===== src/rtl/opb_regbank_pkg.sv =====
// Shared types and helpers for the OPB software register bank.
// Word values are numeric: OPB bit 0 is the MSB, byte enable 0 is bits 31:24.
package opb_regbank_pkg;

  localparam int DW = 32;

  // Control word fields in LSB-0 numbering (commit flag is OPB bit 31)
  localparam int CTRL_COMMIT_BIT = 0;
  localparam int CTRL_COUNT_LSB  = 24;

  typedef enum logic {
    IDLE,
    ACK
  } ack_state_t;

  typedef enum logic [1:0] {
    REG_DATA,
    REG_CTRL,
    REG_NONE
  } region_t;

  function automatic logic [31:0] word_offset(
    input logic [31:0] addr,
    input logic [31:0] base
  );
    return (addr - base) >> 2;
  endfunction

  function automatic region_t decode_region(
    input logic [31:0] off,
    input logic [31:0] nregs
  );
    region_t r;
    if (off < nregs)
      r = REG_DATA;
    else if (off == nregs)
      r = REG_CTRL;
    else
      r = REG_NONE;
    return r;
  endfunction

  function automatic logic [31:0] be_merge(
    input logic [31:0] old_w,
    input logic [31:0] new_w,
    input logic [3:0]  be
  );
    logic [31:0] r;
    r = old_w;
    for (int j = 0; j < 4; j++)
      if (be[j])
        r[8*j +: 8] = new_w[8*j +: 8];
    return r;
  endfunction

endpackage


===== src/rtl/opb_register_bank_ppc2simulink_ack.sv =====
// OPB slave handshake: address hit, IDLE/ACK FSM, registered xferAck.
// start marks the single cycle in which the register file performs the access.
module opb_slave_ack_fsm
  import opb_regbank_pkg::*;
#(
  parameter logic [31:0] C_BASEADDR = 32'h0108F100,
  parameter logic [31:0] C_HIGHADDR = 32'h0108F1FF
) (
  input  logic        clk,
  input  logic        rst_n,
  input  logic        select,
  input  logic [31:0] addr,
  output logic        start,
  output logic        xfer_ack
);

  ack_state_t state;
  logic       hit;

  assign hit   = select && (addr >= C_BASEADDR) && (addr <= C_HIGHADDR);
  assign start = (state == IDLE) && hit;

  always_ff @(posedge clk or negedge rst_n) begin
    if (!rst_n) begin
      state    <= IDLE;
      xfer_ack <= 1'b0;
    end else begin
      unique case (state)
        IDLE: begin
          if (hit) begin
            state    <= ACK;
            xfer_ack <= 1'b1;
          end else begin
            xfer_ack <= 1'b0;
          end
        end
        ACK: begin
          state    <= IDLE;
          xfer_ack <= 1'b0;
        end
        default: begin
          state    <= IDLE;
          xfer_ack <= 1'b0;
        end
      endcase
    end
  end

endmodule


===== src/rtl/opb_register_bank_ppc2simulink.sv =====
// PPC-writable register bank: shadow words committed atomically via a
// control word, or written straight through for direct registers.
module opb_register_bank_ppc2simulink
  import opb_regbank_pkg::*;
#(
  parameter logic [31:0] C_BASEADDR    = 32'h0108F100,
  parameter logic [31:0] C_HIGHADDR    = 32'h0108F1FF,
  parameter int          C_OPB_AWIDTH  = 32,
  parameter int          C_OPB_DWIDTH  = 32,
  parameter string       C_FAMILY      = "virtex5",
  parameter int          C_NUM_REGS    = 4,
  parameter logic [63:0] C_DIRECT_MASK = 64'h0,
  parameter logic [31:0] C_RESET_VALUE = 32'h0
) (
  input  logic                    OPB_Clk,
  input  logic                    OPB_Rst_n,
  input  logic [0:C_OPB_AWIDTH-1] OPB_ABus,
  input  logic [0:3]              OPB_BE,
  input  logic [0:C_OPB_DWIDTH-1] OPB_DBus,
  input  logic                    OPB_RNW,
  input  logic                    OPB_select,
  input  logic                    OPB_seqAddr,
  output logic [0:C_OPB_DWIDTH-1] Sl_DBus,
  output logic                    Sl_xferAck,
  output logic                    Sl_errAck,
  output logic                    Sl_retry,
  output logic                    Sl_toutSup,
  output logic [32*C_NUM_REGS-1:0] user_data_out,
  output logic [C_NUM_REGS-1:0]    user_data_valid
);

  localparam int IW = (C_NUM_REGS > 1) ? $clog2(C_NUM_REGS) : 1;
  localparam logic [C_NUM_REGS-1:0] DIRECT =
    C_DIRECT_MASK[C_NUM_REGS-1:0];
  localparam logic [31:0] NREGS = 32'(C_NUM_REGS);
  localparam logic [7:0]  NREG8 = 8'(C_NUM_REGS);
  localparam bit FAMILY_IS_V5_unused = (C_FAMILY == "virtex5");

  logic [31:0] addr;
  logic [31:0] wdata;
  logic [3:0]  be;
  logic [31:0] off;
  logic [IW-1:0] idx;
  region_t     region;
  logic        start;
  logic        is_data;
  logic        is_ctrl;
  logic [31:0] merged;
  logic [31:0] ctrl_word;
  logic [31:0] rdata;

  logic [31:0] shadow [C_NUM_REGS];
  logic [31:0] outw   [C_NUM_REGS];
  logic [C_NUM_REGS-1:0] dirty;

  logic unused_inputs;
  assign unused_inputs = OPB_seqAddr ^ (^off);

  assign addr   = 32'(OPB_ABus);
  assign wdata  = 32'(OPB_DBus);
  assign be     = OPB_BE;
  assign off    = word_offset(addr, C_BASEADDR);
  assign idx    = off[IW-1:0];
  assign region = decode_region(off, NREGS);

  assign is_data = (region == REG_DATA);
  assign is_ctrl = (region == REG_CTRL);
  assign merged  = be_merge(shadow[idx], wdata, be);

  always_comb begin
    ctrl_word = '0;
    ctrl_word[CTRL_COUNT_LSB +: 8] = NREG8;
    ctrl_word[CTRL_COMMIT_BIT]     = |dirty;
  end

  opb_slave_ack_fsm #(
    .C_BASEADDR (C_BASEADDR),
    .C_HIGHADDR (C_HIGHADDR)
  ) u_ack (
    .clk      (OPB_Clk),
    .rst_n    (OPB_Rst_n),
    .select   (OPB_select),
    .addr     (addr),
    .start    (start),
    .xfer_ack (Sl_xferAck)
  );

  always_ff @(posedge OPB_Clk or negedge OPB_Rst_n) begin
    if (!OPB_Rst_n) begin
      for (int i = 0; i < C_NUM_REGS; i++) begin
        shadow[i] <= C_RESET_VALUE;
        outw[i]   <= C_RESET_VALUE;
      end
      dirty           <= '0;
      user_data_valid <= '0;
      rdata           <= '0;
    end else begin
      user_data_valid <= '0;
      rdata           <= '0;
      if (start) begin
        unique case (1'b1)
          is_data && !OPB_RNW: begin
            if (|be) begin
              shadow[idx] <= merged;
              if (DIRECT[idx]) begin
                outw[idx]            <= merged;
                user_data_valid[idx] <= 1'b1;
              end else begin
                dirty[idx] <= 1'b1;
              end
            end
          end
          is_data && OPB_RNW: begin
            rdata <= DIRECT[idx] ? outw[idx] : shadow[idx];
          end
          is_ctrl && !OPB_RNW: begin
            // Only BE[3] covers the commit flag byte
            if (be[0] && wdata[CTRL_COMMIT_BIT]) begin
              for (int i = 0; i < C_NUM_REGS; i++)
                if (!DIRECT[i])
                  outw[i] <= shadow[i];
              user_data_valid <= dirty;
              dirty           <= '0;
            end
          end
          is_ctrl && OPB_RNW: begin
            rdata <= ctrl_word;
          end
          default: begin
          end
        endcase
      end
    end
  end

  for (genvar g = 0; g < C_NUM_REGS; g++) begin : g_out
    assign user_data_out[32*g +: 32] = outw[g];
  end

  assign Sl_DBus    = rdata;
  assign Sl_errAck  = 1'b0;
  assign Sl_retry   = 1'b0;
  assign Sl_toutSup = 1'b0;

endmodule

===== config.mk =====
export PLATFORM = ihp-sg13g2
export DESIGN_NAME = opb_register_bank_ppc2simulink
export DESIGN_NICKNAME = d
export VERILOG_FILES = /design/src/rtl/opb_regbank_pkg.sv /design/src/rtl/opb_register_bank_ppc2simulink_ack.sv /design/src/rtl/opb_register_bank_ppc2simulink.sv
export SDC_FILE = /design/constraint.sdc
export NUM_CORES = 1
export LEC_CHECK = 0
export BUFFER_PORTS_ARGS = -buffer_cell sg13g2_buf_4
export CORE_ASPECT_RATIO = 0.75
export CORE_MARGIN = 17
export CORE_UTILIZATION = 27
export CTS_CLUSTER_DIAMETER = 50
export CTS_CLUSTER_SIZE = 8
export DETAILED_ROUTE_END_ITERATION = 7
export PLACE_DENSITY = 0.49
export SLEW_MARGIN = 25
export SYNTH_ARGS = -nofsm -noshare
export SYNTH_HDL_FRONTEND = slang
export SYNTH_SLANG_ARGS = --single-unit
export TNS_END_PERCENT = 5

===== constraint.sdc =====
create_clock -name OPB_Clk -period 3.8 [get_ports OPB_Clk]
set_input_delay 1.14 -clock OPB_Clk [delete_from_list [all_inputs] [get_ports OPB_Clk]]
set_output_delay 1.14 -clock OPB_Clk [all_outputs]
set_load 0.02 [all_outputs]

# After elaboration in Yosys (flattened, before gate mapping)

Index checks and enable logic that the tools add are counted.
W data, S select, Z words.

Register bits after elaboration: 297
Output and inout port bits: 168
Word-level logic and storage cells: 85

Multiplexer cells: 38
Eq/ne operators: 6
Reductions and logical operators: 18
Order comparisons: 7
Bitwise logic cells: 3
$add $sub $neg: 1

Operator list:

| operator                 | number |
|---|---|
| $mux W128                | 3 |
| $bwmux W128              | 2 |
| $pmux W128 S2            | 1 |
| $mux W32                 | 7 |
| $bmux W32 S2             | 2 |
| $demux W32 S2            | 1 |
| $pmux W32 S2             | 1 |
| $ge A32 B25 Y1 const B   | 1 |
| $le A32 B25 Y1 const B   | 1 |
| $mux W8                  | 4 |
| $sub A32 B25 Y32 const B | 1 |
| $eq A30 B3 Y1 const B    | 1 |
| $lt A30 B3 Y1 const B    | 1 |
| $mux W4                  | 7 |
| $pmux W4 S2              | 2 |
| $logic_and A1 B1 Y1      | 10 |
| $reduce_and A5 Y1        | 2 |
| $reduce_or A4 Y1         | 2 |
| $ne A2 B1 Y1 const B     | 3 |
| $mux W2                  | 2 |
| $or A4 B4 Y4             | 1 |
| $ge A3 B3 Y1 const B     | 1 |
| $lt A2 B3 Y1 const B     | 1 |
| $lt A3 B1 Y1 const B     | 1 |
| 13 further kinds         | 15 |

# Depth between registers and ports, before layout

Gate-level depths: netlist of run 1.

Word-level depth: 10
Gate-level depth with buffers: 9
Gate-level depth less buffers: 5

# By module

From an unflattened synthesis of run 1, not the netlist that was laid out.

Cell total of the unflattened synthesis: 970
Area total of the unflattened synthesis: 25410.7 µm²

By module, submodules not included:

| module                         | instances | cells each | area an instance (µm²) |
|---|---|---|---|
| opb_register_bank_ppc2simulink | 1         | 957        | 25216.5 |
| opb_slave_ack_fsm              | 1         | 13         | 194.1 |

# Least setup slack after synthesis of run 1

OpenSTA, ideal clock, no wires.

Kind: in2reg
From: in OPB_ABus[14] (netlist bit)
To: reg outw, in the netlist user_data_out[0]
Arrival: 2.227 ns
Library setup time: 0.122 ns
Stages: 7
Setup slack: 1.451 ns
Cell sequence: or2_1 > or4_1 > or4_1 > nor4_2 > buf_2 > buf_8 > mux2_1

Word-level cells in the longest chain between the ends: 8
Elaborated cells between the ends (all ways): 20
Those cells by class: add/sub (1); order compare (3); eq/ne (5); mux (3); reduce/logical (8)

Ends and longest elaborated chain:

| what                                                     | line                                  | RTL |
|---|---|---|
| start, declared                                          | opb_register_bank_ppc2simulink.sv:17  | `input logic [0:C_OPB_AWIDTH-1] OPB_ABus,` |
| branches (longest 8 deep; another with $sub A32 B25 Y32) | --                                    |  |
| end signal, assigned by index                            | opb_register_bank_ppc2simulink.sv:106 | `outw[idx] <= merged;` |
| end signal, assigned by index                            | opb_register_bank_ppc2simulink.sv:121 | `outw[i] <= shadow[i];` |
| end, declared                                            | opb_register_bank_ppc2simulink.sv:53  | `logic [31:0] outw [C_NUM_REGS];` |

Parallel ways; which one is timed is not known.
A chain may end at the register's enable or synchronous reset.

# Worst setup path after layout of run 1

From: in OPB_ABus[29] (netlist bit)
To: reg outw, in the netlist user_data_out[89]

Word-level cells in the longest chain between the ends: 10
Elaborated cells between the ends (all ways): 35
Those cells by class: add/sub (1); order compare (5); eq/ne (5); mux (14); bitwise (1); reduce/logical (9)

Ends and longest elaborated chain:

| what |
|---|
| branches (longest 10 deep; another with $sub A32 B25 Y32) |

Parallel ways; which one is timed is not known. The select of a mux whose other input is x is not followed.

==> run_results.csv, run 1 <==
group,metric,value,unit
power_and_ir_drop,leakage,4.013,uW
sta,layout_min_cycle_time,2850,ps
clock_tree,tritoncts,"done",
routing,ant_nets,0,
hold_path,min-delay-path-class,"register to register",
yosys,ys_seq_elements,297,
clock_tree,cts_buffers,56,
yosys,mux_contribution_to_synthesized_area,0.2580,
sta,fin_worst_skew,5.175,ps
yosys,synth.yosys.seq_area_share,0.5809,
worst_setup_path,timing.critical_path.cells,"buf_4 > buf_1 > or2_1 > nor2_1 > nand3_1 > nor4_2 > buf_8 > buf_1 > buf_1 > mux2_1",
sta,timing.final.crit_share,0.7500,
cells_and_area,drive_gt1_frac,0.2541,
clock_tree,cts.sink_count,297,
floorplan,die-width,385.7,microns
cells_and_area,layout.filler_cells,5628,
yosys,post_synth_most_frequent_cells,"297 x sg13g2_dfrbpq_1, 289 x sg13g2_mux2_1, 125 x sg13g2_a21o_1",
power_and_ir_drop,power-per-cell-area,256.4,mW/mm^2
routing,drc,0,
floorplan,design.portCount,241,
floorplan,dieHeight,297.8,microns
yosys,synth_top_area_share,0.5809,
yosys,synth_area_leader_cell,"sg13g2_dfrbpq_1",
yosys,ys.warnings.count,1,
sta,worst_pin_slew,458.2,ps
grt,antenna_violations_before_repair,0,
floorplan,total_number_of_tap_cells,0,
yosys,yosys.cell_types.count,29,
floorplan,initial_utilization,0.2733,
routing,wirelength_per_cell,43.85,microns
placement,hpwl,45320,microns
yosys,post_synth_instance_area,0.02505,sq mm
worst_setup_path,crit_path_max_fanout,8,
sta,timing_max_transition_violations_final,0,
routing,num_vias,8653,
placement,routabilityCongestion,0.5283,
job,max-cap-violations,0,
sta,tns,0,ps
cells_and_area,syn2layout_area_growth,26.32,%
clock_tree,cts.clk_slew.worst_paths,20,ps
clock_tree,clock_latency,280,ps
yosys,post_synth_xor_area_fraction,0.0005795,
floorplan,design.core.area,0.09164,sq mm
routing,postRouteWirelength,59020,microns
floorplan,rows,69,
routing,avgViaCountPerCell,6.429,
yosys,synth_comb_area_leader,"multiplexers",
grt,global_routing_usage_summed_across_all_routing_layers,0.06701,
cells_and_area,num_antenna_cells,0,
yosys,synth_compound_gate_area_share,0.06592,
worst_setup_path,crit_path_end_kind,"register",
yosys,synth_top_flop_cell,"sg13g2_dfrbpq_1",
sta,max_freq,350.9,MHz
yosys,synthTopCellsByArea,"sg13g2_dfrbpq_1 58%, sg13g2_mux2_1 21%, sg13g2_a21o_1 6.3%, sg13g2_mux4_1 4.9%, sg13g2_buf_8 2.5%",
sta,grt_setup_unrepaired,"no",
power_and_ir_drop,power.ir.vdd_worst,0.002622,V
placement,number_of_placed_cells_counting_well_taps,1262,
cells_and_area,final_cell_count_no_fill,1346,
worst_setup_path,critical_path_required,3960,ps
yosys,syn_inst,960,
routing,number_of_drc_markers_after_the_initial_detailed_route_iteration,286,
clock_tree,cts_post_setup_buffers_inserted,0,
sta,setup_viol_count_final,0,
sta,slew-limit-headroom,0.8173,
grt,first_global_vias,10130,
grt,grt_first_pass_wirelength,85750,microns
worst_setup_path,crit_path_buf_inv_count,5,
sta,hold_viol,0,
clock_tree,htree_num_levels,3,
worst_setup_path,cell_with_the_largest_stage_delay_on_the_worst_path,"sg13g2_buf_1",
routing,drt_pass_1_iters,4,
outcome,status,"finished clean",
placement,port-buffer-count,234,
clock_tree,post_cts_resized,0,
worst_setup_path,worst_ep_arrival_time,3010,ps
grt,grt-ovfl-total,0,
sta,drv_fanout,0,
worst_setup_path,start_kind,"input pin",
worst_setup_path,critPathMaxStageDelay,280,ps
yosys,dominant_cell_by_count_in_the_synthesized_netlist,"sg13g2_dfrbpq_1",
worst_setup_path,critical_path_class,"input pin to register",
clock_tree,cts-root-buf,"sg13g2_buf_16",
clock_tree,cts_max_path_buffers,3,
floorplan,die_area,0.1148,sq mm
clock_tree,holdBufCountCts,0,
grt,grt_start_max_net_pins,9,
worst_setup_path,critPathTopFamily,"buffers and inverters",
yosys,synth_simple_gate_area_share,0.05114,
cells_and_area,final_nets,1393,
yosys,post_synth.cell_area_avg,26.09,sq um
worst_setup_path,cp_common_cell,"sg13g2_buf_1",
==> cells in the final DEF (no fill, tap or decap), types with 3 or more instances in the layout <==
master and n:
sg13g2_and4_1 5, sg13g2_nor4_2 5, sg13g2_and2_1 67, sg13g2_inv_2 8, sg13g2_inv_4 3, sg13g2_buf_2 14, sg13g2_nor3_1 4, sg13g2_nand2b_1 6
sg13g2_nand2_1 3, sg13g2_buf_16 62, sg13g2_nor2b_1 3, sg13g2_or2_1 4, sg13g2_nand4_1 5, sg13g2_dfrbpq_1 297, sg13g2_inv_1 13, sg13g2_buf_4 236
sg13g2_mux2_1 289, sg13g2_nor4_1 5, sg13g2_a21oi_1 6, sg13g2_mux4_1 32, sg13g2_nor2_1 4, sg13g2_nand3_1 4, sg13g2_buf_8 11, sg13g2_a21o_1 125
sg13g2_or4_1 5, sg13g2_tielo 3, sg13g2_buf_1 120
==> power breakdown <==
part / total [uW] / switching (uW) / internal [uW]
logic: 251 / 136 / 115
registers: 4230 / 0.00000250 / 4230
clock network: 3630 / 1110 / 2520
total: 8110 / 1240 / 6870
==> cell type report <==
class,instances,area [sq um],area share
clock inverter,15,112.5,0.003556
inverter,9,48.99,0.001548
timing repair buffer,374,4518,0.1428
clock buffer,69,2977,0.09411
sequential,297,14550,0.4599
tie,3,21.77,0.0006882
multi-input combinational,579,9409,0.2974
==> final timing paths <==
check / from / endpoint / slack [ps] / depth (start not counted)
min: dirty[1] / user_data_valid[1] / 290 / 1
min reg2reg: dirty[1] / user_data_valid[1] / 290 / 1
max reg2reg: u_ack.xfer_ack / shadow[44] / 2020 / 5
max in group asynchronous: OPB_Rst_n / user_data_out[36] / 1760 / 5
min in group asynchronous: OPB_Rst_n / shadow[31] / 1110 / 1
max: OPB_ABus[29] / user_data_out[89] / 950 / 10
==> worst reg2reg max path, stage delays in order (launching register included) <==
cell	delay (ps)
sg13g2_dfrbpq_1	190
sg13g2_nor4_2	210
sg13g2_and2_1	210
sg13g2_and4_1	460
sg13g2_buf_1	360
sg13g2_mux2_1	230
==> metal layers <==
| layer | part of all wire | track usage | wire [microns] | vias up |
|---|---|---|---|---|
| Metal5 | 0.00012 | 0 | 7 | - |
| Metal2 | 0.53 | 0.1552 | 31000 | 4084 |
| Metal4 | 0.0064 | 0 | 379 | 4 |
| Metal1 | - | - | - | 4514 |
| Metal3 | 0.47 | 0.1162 | 27630 | 51 |
==> through the flow <==
step / hold WS, ps / total power (uW) / area (sq um) / setup slack (ps) / utilization
4_1_cts: 291.3 / 8149 / 31640 / 975.4 / 0.3452
6_report: 291.8 / 8113 / 31640 / 949.9 / 0.3452
2_1_floorplan: 262.9 / 4381 / 25060 / 1451 / -
5_1_grt: 301.8 / 8299 / 31640 / 837.0 / 0.3452
3_5_place_dp: 284.4 / 4517 / 28550 / 646.7 / 0.3115
3_3_place_gp: 280.5 / 4515 / 28550 / 663.1 / 0.3115
==> sequential cells by signal (all words and copies together) (netlist names) <==
register	count
shadow	128
user_data_out	128
Sl_DBus	32
dirty	4
user_data_valid	4
u_ack.xfer_ack	1
==> logic make-up (layout without fill, tap and decap cells) <==
group           after synthesis  in the layout
mux                         321            321
flops                       297            297
compound gates              132            132
simple gates                125            125
buf+inv                      83            467
other cells                   1              3
xor+xnor                      1              1
Power figures use the tool's default switching activity.
==> run 2: changes to the inputs <==
ABC_AREA = 1   (was unset)
PLACE_DENSITY = 0.51   (was 0.49)
clock period = 2.4 ns   (was 3.8 ns; I/O delays follow)
==> run 2 against run 1 <==
  * Synthesized cell count up 57%
  * Via count grew 37%
  * Critical path depth rose by 6
  * Die area up 4.4%
  * Total power rose by 66%
  * Hold slack gained 5.4 ps
  * Critical path type unchanged
  * Largest cell class unchanged
==> run_results.csv, run 2 <==
group,metric,value,unit
grt,first_global_vias,12897,
yosys,ys.warnings.count,1,
yosys,synth_top_flop_cell,"sg13g2_dfrbpq_1",
yosys,post_synth_most_frequent_cells,"297 x sg13g2_dfrbpq_1, 251 x sg13g2_nand2_2, 229 x sg13g2_a21oi_1",
cells_and_area,num_antenna_cells,0,
routing,drc,0,
placement,number_of_placed_cells_counting_well_taps,1899,
grt,groute.layer.metal3.usage,0.1246,
floorplan,die-width,394.1,microns
floorplan,design.portCount,241,
sta,setup_viol_count_final,0,
sta,timing.final.crit_share,0.8834,
routing,ant_nets,0,
clock_tree,cts_post_setup_buffers_inserted,0,
sta,drv_fanout,0,
yosys,synthTopCellsByArea,"sg13g2_dfrbpq_1 55%, sg13g2_nand2_2 10%, sg13g2_a21oi_1 7.9%, sg13g2_nand3_1 6.2%, sg13g2_nor2_1 4.8%",
yosys,yosys.cell_types.count,32,
hold_path,min-delay-path-class,"register to register",
sta,fin_worst_skew,7.602,ps
worst_setup_path,timing.critical_path.cells,"buf_4 > nor2_1 > nand2_1 > nor3_1 > nor2b_1 > nand2_2 > inv_2 > nand2_1 > a21oi_1 > nand3_1 > buf_4 > inv_8 > buf_4 > buf_1 > nand3_1 > nand2_2",
cells_and_area,final_common_cell,"sg13g2_dfrbpq_1",
sta,finalWorstSetupSlack,279.7,ps
grt,global_route.usage.metal2,0.1653,
clock_tree,cts.sink_count,297,
job,max-cap-violations,0,
sta,max_freq,471.6,MHz
yosys,post_synth.cell_area_avg,17.37,sq um
cells_and_area,final_nets,2035,
routing,num_vias,11826,
sta,hold_viol,0,
grt,antenna_violations_before_repair,0,
worst_setup_path,cell_with_the_largest_stage_delay_on_the_worst_path,"sg13g2_nor2b_1",
clock_tree,cts_max_path_buffers,3,
floorplan,die_area,0.1198,sq mm
floorplan,dieHeight,304.1,microns
cells_and_area,final_cell_count_no_fill,2001,
sta,grt_setup_unrepaired,"no",
clock_tree,clock_latency,290,ps
worst_setup_path,critical_path_required,2570,ps
cells_and_area,drive_gt1_frac,0.3478,
grt,grt_start_max_net_pins,9,
clock_tree,cts.clk_slew.worst_paths,20,ps
placement,port-buffer-count,234,
grt,grt_first_pass_wirelength,98640,microns
placement,routabilityCongestion,0.4705,
worst_setup_path,crit_path_max_fanout,8,
yosys,synth.yosys.seq_area_share,0.5541,
routing,wirelength_per_cell,33.14,microns
cells_and_area,finish.instance_area,0.03450,sq mm
yosys,dominant_cell_by_count_in_the_synthesized_netlist,"sg13g2_dfrbpq_1",
routing,avgViaCountPerCell,5.910,
yosys,ys_seq_elements,297,
worst_setup_path,cp_common_cell,"sg13g2_buf_4",
placement,place_ws,-93.17,ps
floorplan,total_number_of_tap_cells,0,
power_and_ir_drop,power.ir.vdd_worst,0.009474,V
sta,worst_pin_slew,332.6,ps
sta,slew-limit-headroom,0.8674,
placement,place_area,0.03092,sq mm
power_and_ir_drop,power-per-cell-area,391.4,mW/mm^2
worst_setup_path,crit_path_end_kind,"register",
routing,postRouteWirelength,66310,microns
routing,drt_pass_1_iters,4,
sta,timing_max_transition_violations_final,0,
clock_tree,post_cts_resized,0,
clock_tree,htree_num_levels,3,
worst_setup_path,worst_ep_arrival_time,2290,ps
cells_and_area,final_cell_mix,"297 x sg13g2_dfrbpq_1, 251 x sg13g2_nand2_2, 245 x sg13g2_buf_4",
worst_setup_path,critical_path_class,"input pin to register",
clock_tree,cts_buffers,61,
grt,grt-ovfl-total,0,
yosys,post_synth_instance_area,0.02626,sq mm
floorplan,rows,70,
power_and_ir_drop,leakage,4.060,uW
yosys,syn_inst,1512,
routing,number_of_drc_markers_after_the_initial_detailed_route_iteration,534,
floorplan,initial_utilization,0.2760,
worst_setup_path,start_kind,"input pin",
placement,hpwl,52370,microns
cells_and_area,finish.utilization,0.3627,
sta,layout_min_cycle_time,2120,ps
clock_tree,tritoncts,"done",
cells_and_area,syn2layout_area_growth,31.40,%
grt,global_routing_usage_summed_across_all_routing_layers,0.07168,
grt,busiest_layer,"Metal2",
floorplan,design.core.area,0.09513,sq mm
clock_tree,cts-root-buf,"sg13g2_buf_16",
yosys,synth_area_leader_cell,"sg13g2_dfrbpq_1",
clock_tree,holdBufCountCts,0,
worst_setup_path,critPathMaxStageDelay,200,ps
outcome,status,"finished clean",
yosys,synth_top_area_share,0.5541,
grt,metal4_usage,0.00003476,
[run 2: changes by cell type in the layout (fill, tap and decap cells not counted), sizes merged, moves of 57 or more]
cell   delta
a21o    -125
nand2   +289
nor2    +177
inv      +87
nand3   +176
buf     +132
mux2    -288
and2     -57
a21oi   +223
[run 2: area by class of cell]
type	instances	area, sq um
clock buffers	79	3387
clock inverters	23	194.1
fillers	6025	60620
inverters	88	499.0
multi-input cells	1015	9536
flip-flops and latches	297	14550
tie cells	3	21.77
repair buffers	496	6316
[run 2: worst max-delay path: cells and delay by family]
family          cells  cell delay [ps]
compound gates      1               90
buf+inv             6              580
simple gates        9              900
[run 2: cells by family (layout without fill, tap and decap cells)]
family | Yosys count | after routing | share of synthesized area
other | 1 | 3 | 0.0002764
DFF | 297 | 297 | 0.5541
buffers and inverters | 199 | 686 | 0.08250
muxes | 1 | 1 | 0.0006910
and+or+nand+nor | 688 | 688 | 0.2424
AOI/OAI and AO/OA | 326 | 326 | 0.1200
[run 2: routing by layer]
| metal | wire length, microns | vias to the layer above |
|---|---|---|
| Metal5 | 10 | - |
| Metal4 | 421 | 2 |
| Metal3 | 31470 | 79 |
| Metal2 | 34410 | 5475 |
| Metal1 | - | 6270 |
[run 2: path summary, 6_finish.rpt]
kind                       cells past startpoint     endpoint           start  slack (ps)
setup / recovery                              16  shadow[123]     OPB_ABus[3]         280
hold / removal                                 2   shadow[91]      shadow[91]         300
setup reg to reg                              14  shadow[123]  u_ack.xfer_ack         730
hold reg to reg                                2   shadow[91]      shadow[91]         300
max in group asynchronous                      4   shadow[83]       OPB_Rst_n        1060
min in group asynchronous                      2   shadow[76]       OPB_Rst_n         820
[run 2: per-stage QoR]
stage / power (uW) / hold WS (ps) / TNS [ps]
2_1_floorplan: 6815 / 273.2 / 0
3_3_place_gp: 7069 / 288.0 / -1231
3_5_place_dp: 7072 / 292.3 / -1501
4_1_cts: 13570 / 294.7 / 0
5_1_grt: 13820 / 308.1 / 0
6_report: 13500 / 297.1 / 0
[run 2: report_power, final]
part | internal [uW] | total, uW | switching (uW)
Sequential | 6630 | 6630 | 0.000000436
Clock | 4560 | 6490 | 1920
Combinational | 135 | 391 | 255
Total | 11300 | 13500 | 2170
==> run 3: changes to the inputs <==
--- a/config.mk
+++ b/config.mk
@@ -7,3 +7,3 @@
 export LEC_CHECK = 0
-export ABC_AREA = 1
+export ABC_AREA = 0
 export BUFFER_PORTS_ARGS = -buffer_cell sg13g2_buf_4
--- a/constraint.sdc
+++ b/constraint.sdc
@@ -3,2 +3,2 @@
 set_output_delay 0.72 -clock OPB_Clk [all_outputs]
-set_load 0.02 [all_outputs]
+set_load 0.05 [all_outputs]
==> run 3 against run 2 <==
  * Total power shrank 6.1%
  * Register-to-register slack improved by 40 ps
  * Largest power group unchanged
  * Combinational power rose by 5.1%
  * Highest routed layer is now Metal4
  * Sequential cell count is the same
  * Largest cell class unchanged
  * Utilization is 1.2 points lower
==> run_results.csv, run 3 (synthesized netlist as in run 1, its figures left out) <==
group,metric,value,unit
cells_and_area,finish.utilization,0.3507,
hold_path,min-delay-path-class,"register to register",
worst_setup_path,critical_path.reg2reg.endpoint,"user_data_out[88]",
cells_and_area,final_common_cell,"sg13g2_dfrbpq_1",
worst_setup_path,critPathMaxStageDelay,250,ps
routing,num_vias,8670,
clock_tree,cts_post_setup_buffers_inserted,0,
sta,timing_max_transition_violations_final,0,
outcome,status,"finished clean",
worst_setup_path,cp_common_cell,"sg13g2_buf_4",
placement,number_of_placed_cells_counting_well_taps,1286,
power_and_ir_drop,power-per-cell-area,394.4,mW/mm^2
clock_tree,holdBufCountCts,0,
worst_setup_path,start_kind,"input pin",
cells_and_area,finish.instance_area,0.03214,sq mm
grt,global_routing_usage_summed_across_all_routing_layers,0.06406,
job,max-cap-violations,0,
routing,number_of_drc_markers_after_the_initial_detailed_route_iteration,237,
power_and_ir_drop,power.net_switching,1957,uW
cells_and_area,final_cell_count_no_fill,1370,
power_and_ir_drop,leakage,3.993,uW
worst_setup_path,timing.critical_path.cells,"buf_4 > or2_1 > or4_1 > or4_1 > nor4_2 > buf_8 > buf_4 > buf_4 > mux2_1",
worst_setup_path,crit_end,"user_data_out[88]",
worst_setup_path,path_depth,9,
worst_setup_path,worst_setup_path_startpoint,"OPB_ABus[14]",
routing,drc,0,
placement,place_ws,-33.22,ps
cells_and_area,final_cell_mix,"297 x sg13g2_dfrbpq_1, 289 x sg13g2_mux2_1, 244 x sg13g2_buf_4",
grt,first_global_vias,10089,
clock_tree,clock_latency,280,ps
cells_and_area,final_nets,1417,
worst_setup_path,crit_path_end_kind,"register",
placement,routabilityCongestion,0.5143,
sta,hold_viol,0,
floorplan,die-width,385.7,microns
placement,port-buffer-count,234,
clock_tree,cts-root-buf,"sg13g2_buf_16",
power_and_ir_drop,switching_share,0.1544,
power_and_ir_drop,share_comb_of_total_power,0.032,
cells_and_area,syn2layout_area_growth,28.31,%
grt,grt_first_pass_wirelength,83270,microns
worst_setup_path,critPathTopFamily,"simple AND/OR/NAND/NOR gates",
cells_and_area,drive_gt1_frac,0.2774,
worst_setup_path,critical_path_required,2560,ps
sta,max_freq,476.0,MHz
floorplan,die_area,0.1148,sq mm
worst_setup_path,critical_path_class,"input pin to register",
clock_tree,htree_num_levels,3,
sta,grt_setup_unrepaired,"no",
worst_setup_path,worst_ep_arrival_time,2260,ps
sta,timing.final.crit_share,0.8754,
clock_tree,post_cts_resized,0,
power_and_ir_drop,power_frac_seq,0.528,
sta,setup_viol_count_final,0,
floorplan,design.portCount,241,
routing,avgViaCountPerCell,6.328,
placement,hpwl,44560,microns
worst_setup_path,r2r.worst_path.cells,7,
grt,grt_start_max_net_pins,9,
clock_tree,cts.sink_count,297,
sta,fin_worst_skew,6.265,ps
worst_setup_path,reg2reg_setup_slack,770,ps
clock_tree,cts.clk_slew.worst_paths,20,ps
routing,postRouteWirelength,56730,microns
clock_tree,cts_max_path_buffers,3,
power_and_ir_drop,power.ir.vdd_worst,0.006846,V
routing,ant_nets,0,
sta,finalWorstSetupSlack,299.1,ps
placement,place_area,0.02914,sq mm
floorplan,total_number_of_tap_cells,0,
floorplan,dieHeight,297.8,microns
sta,slew-limit-headroom,0.8424,
sta,worst_pin_slew,395.1,ps
routing,wirelength_per_cell,41.41,microns
sta,final_hold_slack,284.5,ps
worst_setup_path,cell_with_the_largest_stage_delay_on_the_worst_path,"sg13g2_or4_1",
power_and_ir_drop,power.clock.fraction,0.439,
worst_setup_path,crit_path_buf_inv_count,4,
cells_and_area,num_antenna_cells,0,
power_and_ir_drop,int_pwr,10710,uW
grt,grt-ovfl-total,0,
sta,drv_fanout,0,
floorplan,initial_utilization,0.2733,
clock_tree,cts_buffers,56,
floorplan,design.core.area,0.09164,sq mm
floorplan,rows,69,
worst_setup_path,worstReg2RegStart,"u_ack.xfer_ack",
worst_setup_path,crit_path_max_fanout,8,
routing,drt_pass_1_iters,4,
grt,antenna_violations_before_repair,0,
clock_tree,tritoncts,"done",
sta,layout_min_cycle_time,2101,ps
run 3: changes by cell type in the layout (fill, tap and decap cells not counted), sizes merged, moves of 42 or more:
cell   previous run  this run
a21o              0       125
a21oi           229         6
a22oi            42         0
and2             10        67
buf             575       462
inv             111        29
mux2              1       289
nand2           293         4
nand3           180         4
nor2            181         4
run 3: worst register-to-register path: stages, from the launching register on:
cell             delay [ps]
sg13g2_dfrbpq_1         190
sg13g2_nor4_2           250
sg13g2_nand2_2          150
sg13g2_nor4_2           310
sg13g2_buf_8            170
sg13g2_buf_4            130
sg13g2_buf_4            140
sg13g2_mux2_1           170
run 3: worst min-delay path by stage:
stage / start / to / cells past startpoint
final: dirty[2] / user_data_valid[2] / 1
after floorplan: dirty[3] / user_data_valid[3] / 1
after CTS: dirty[0] / user_data_valid[0] / 1
after detailed placement: dirty[2] / user_data_valid[2] / 1
after global placement: dirty[3] / user_data_valid[3] / 1
after global routing: dirty[2] / user_data_valid[2] / 1
run 3: routing by layer:
metal,up-vias,routed length [microns],track usage
Metal1,4565,-,-
Metal2,4087,29920,0.1476
Metal3,18,26720,0.1116
Metal4,0,91,0
Metal5,-,0,0
run 3: through the flow:
stage	power [uW]	setup TNS [ps]
detailed placement	7163	-228.0
global route	12970	0
CTS	12740	0
floorplan	6939	0
finish	12680	0
global placement	7160	-196.6
run 3: area by class of cell:
type	count	area, sq um
inverter	9	48.99
timing repair buffer	398	5111
fill	5605	59510
sequential	297	14550
multi-input combinational	579	9409
clock inverter	20	157.9
clock buffer	64	2838
tie	3	21.77
run 3: power by group through the flow:
stage	registers, uW	logic, uW	clock network, uW
floorplan	6750	185	0
global placement	6750	411	0
detailed placement	6750	414	0
CTS	6690	416	5630
global route	6690	445	5830
finish	6700	411	5570
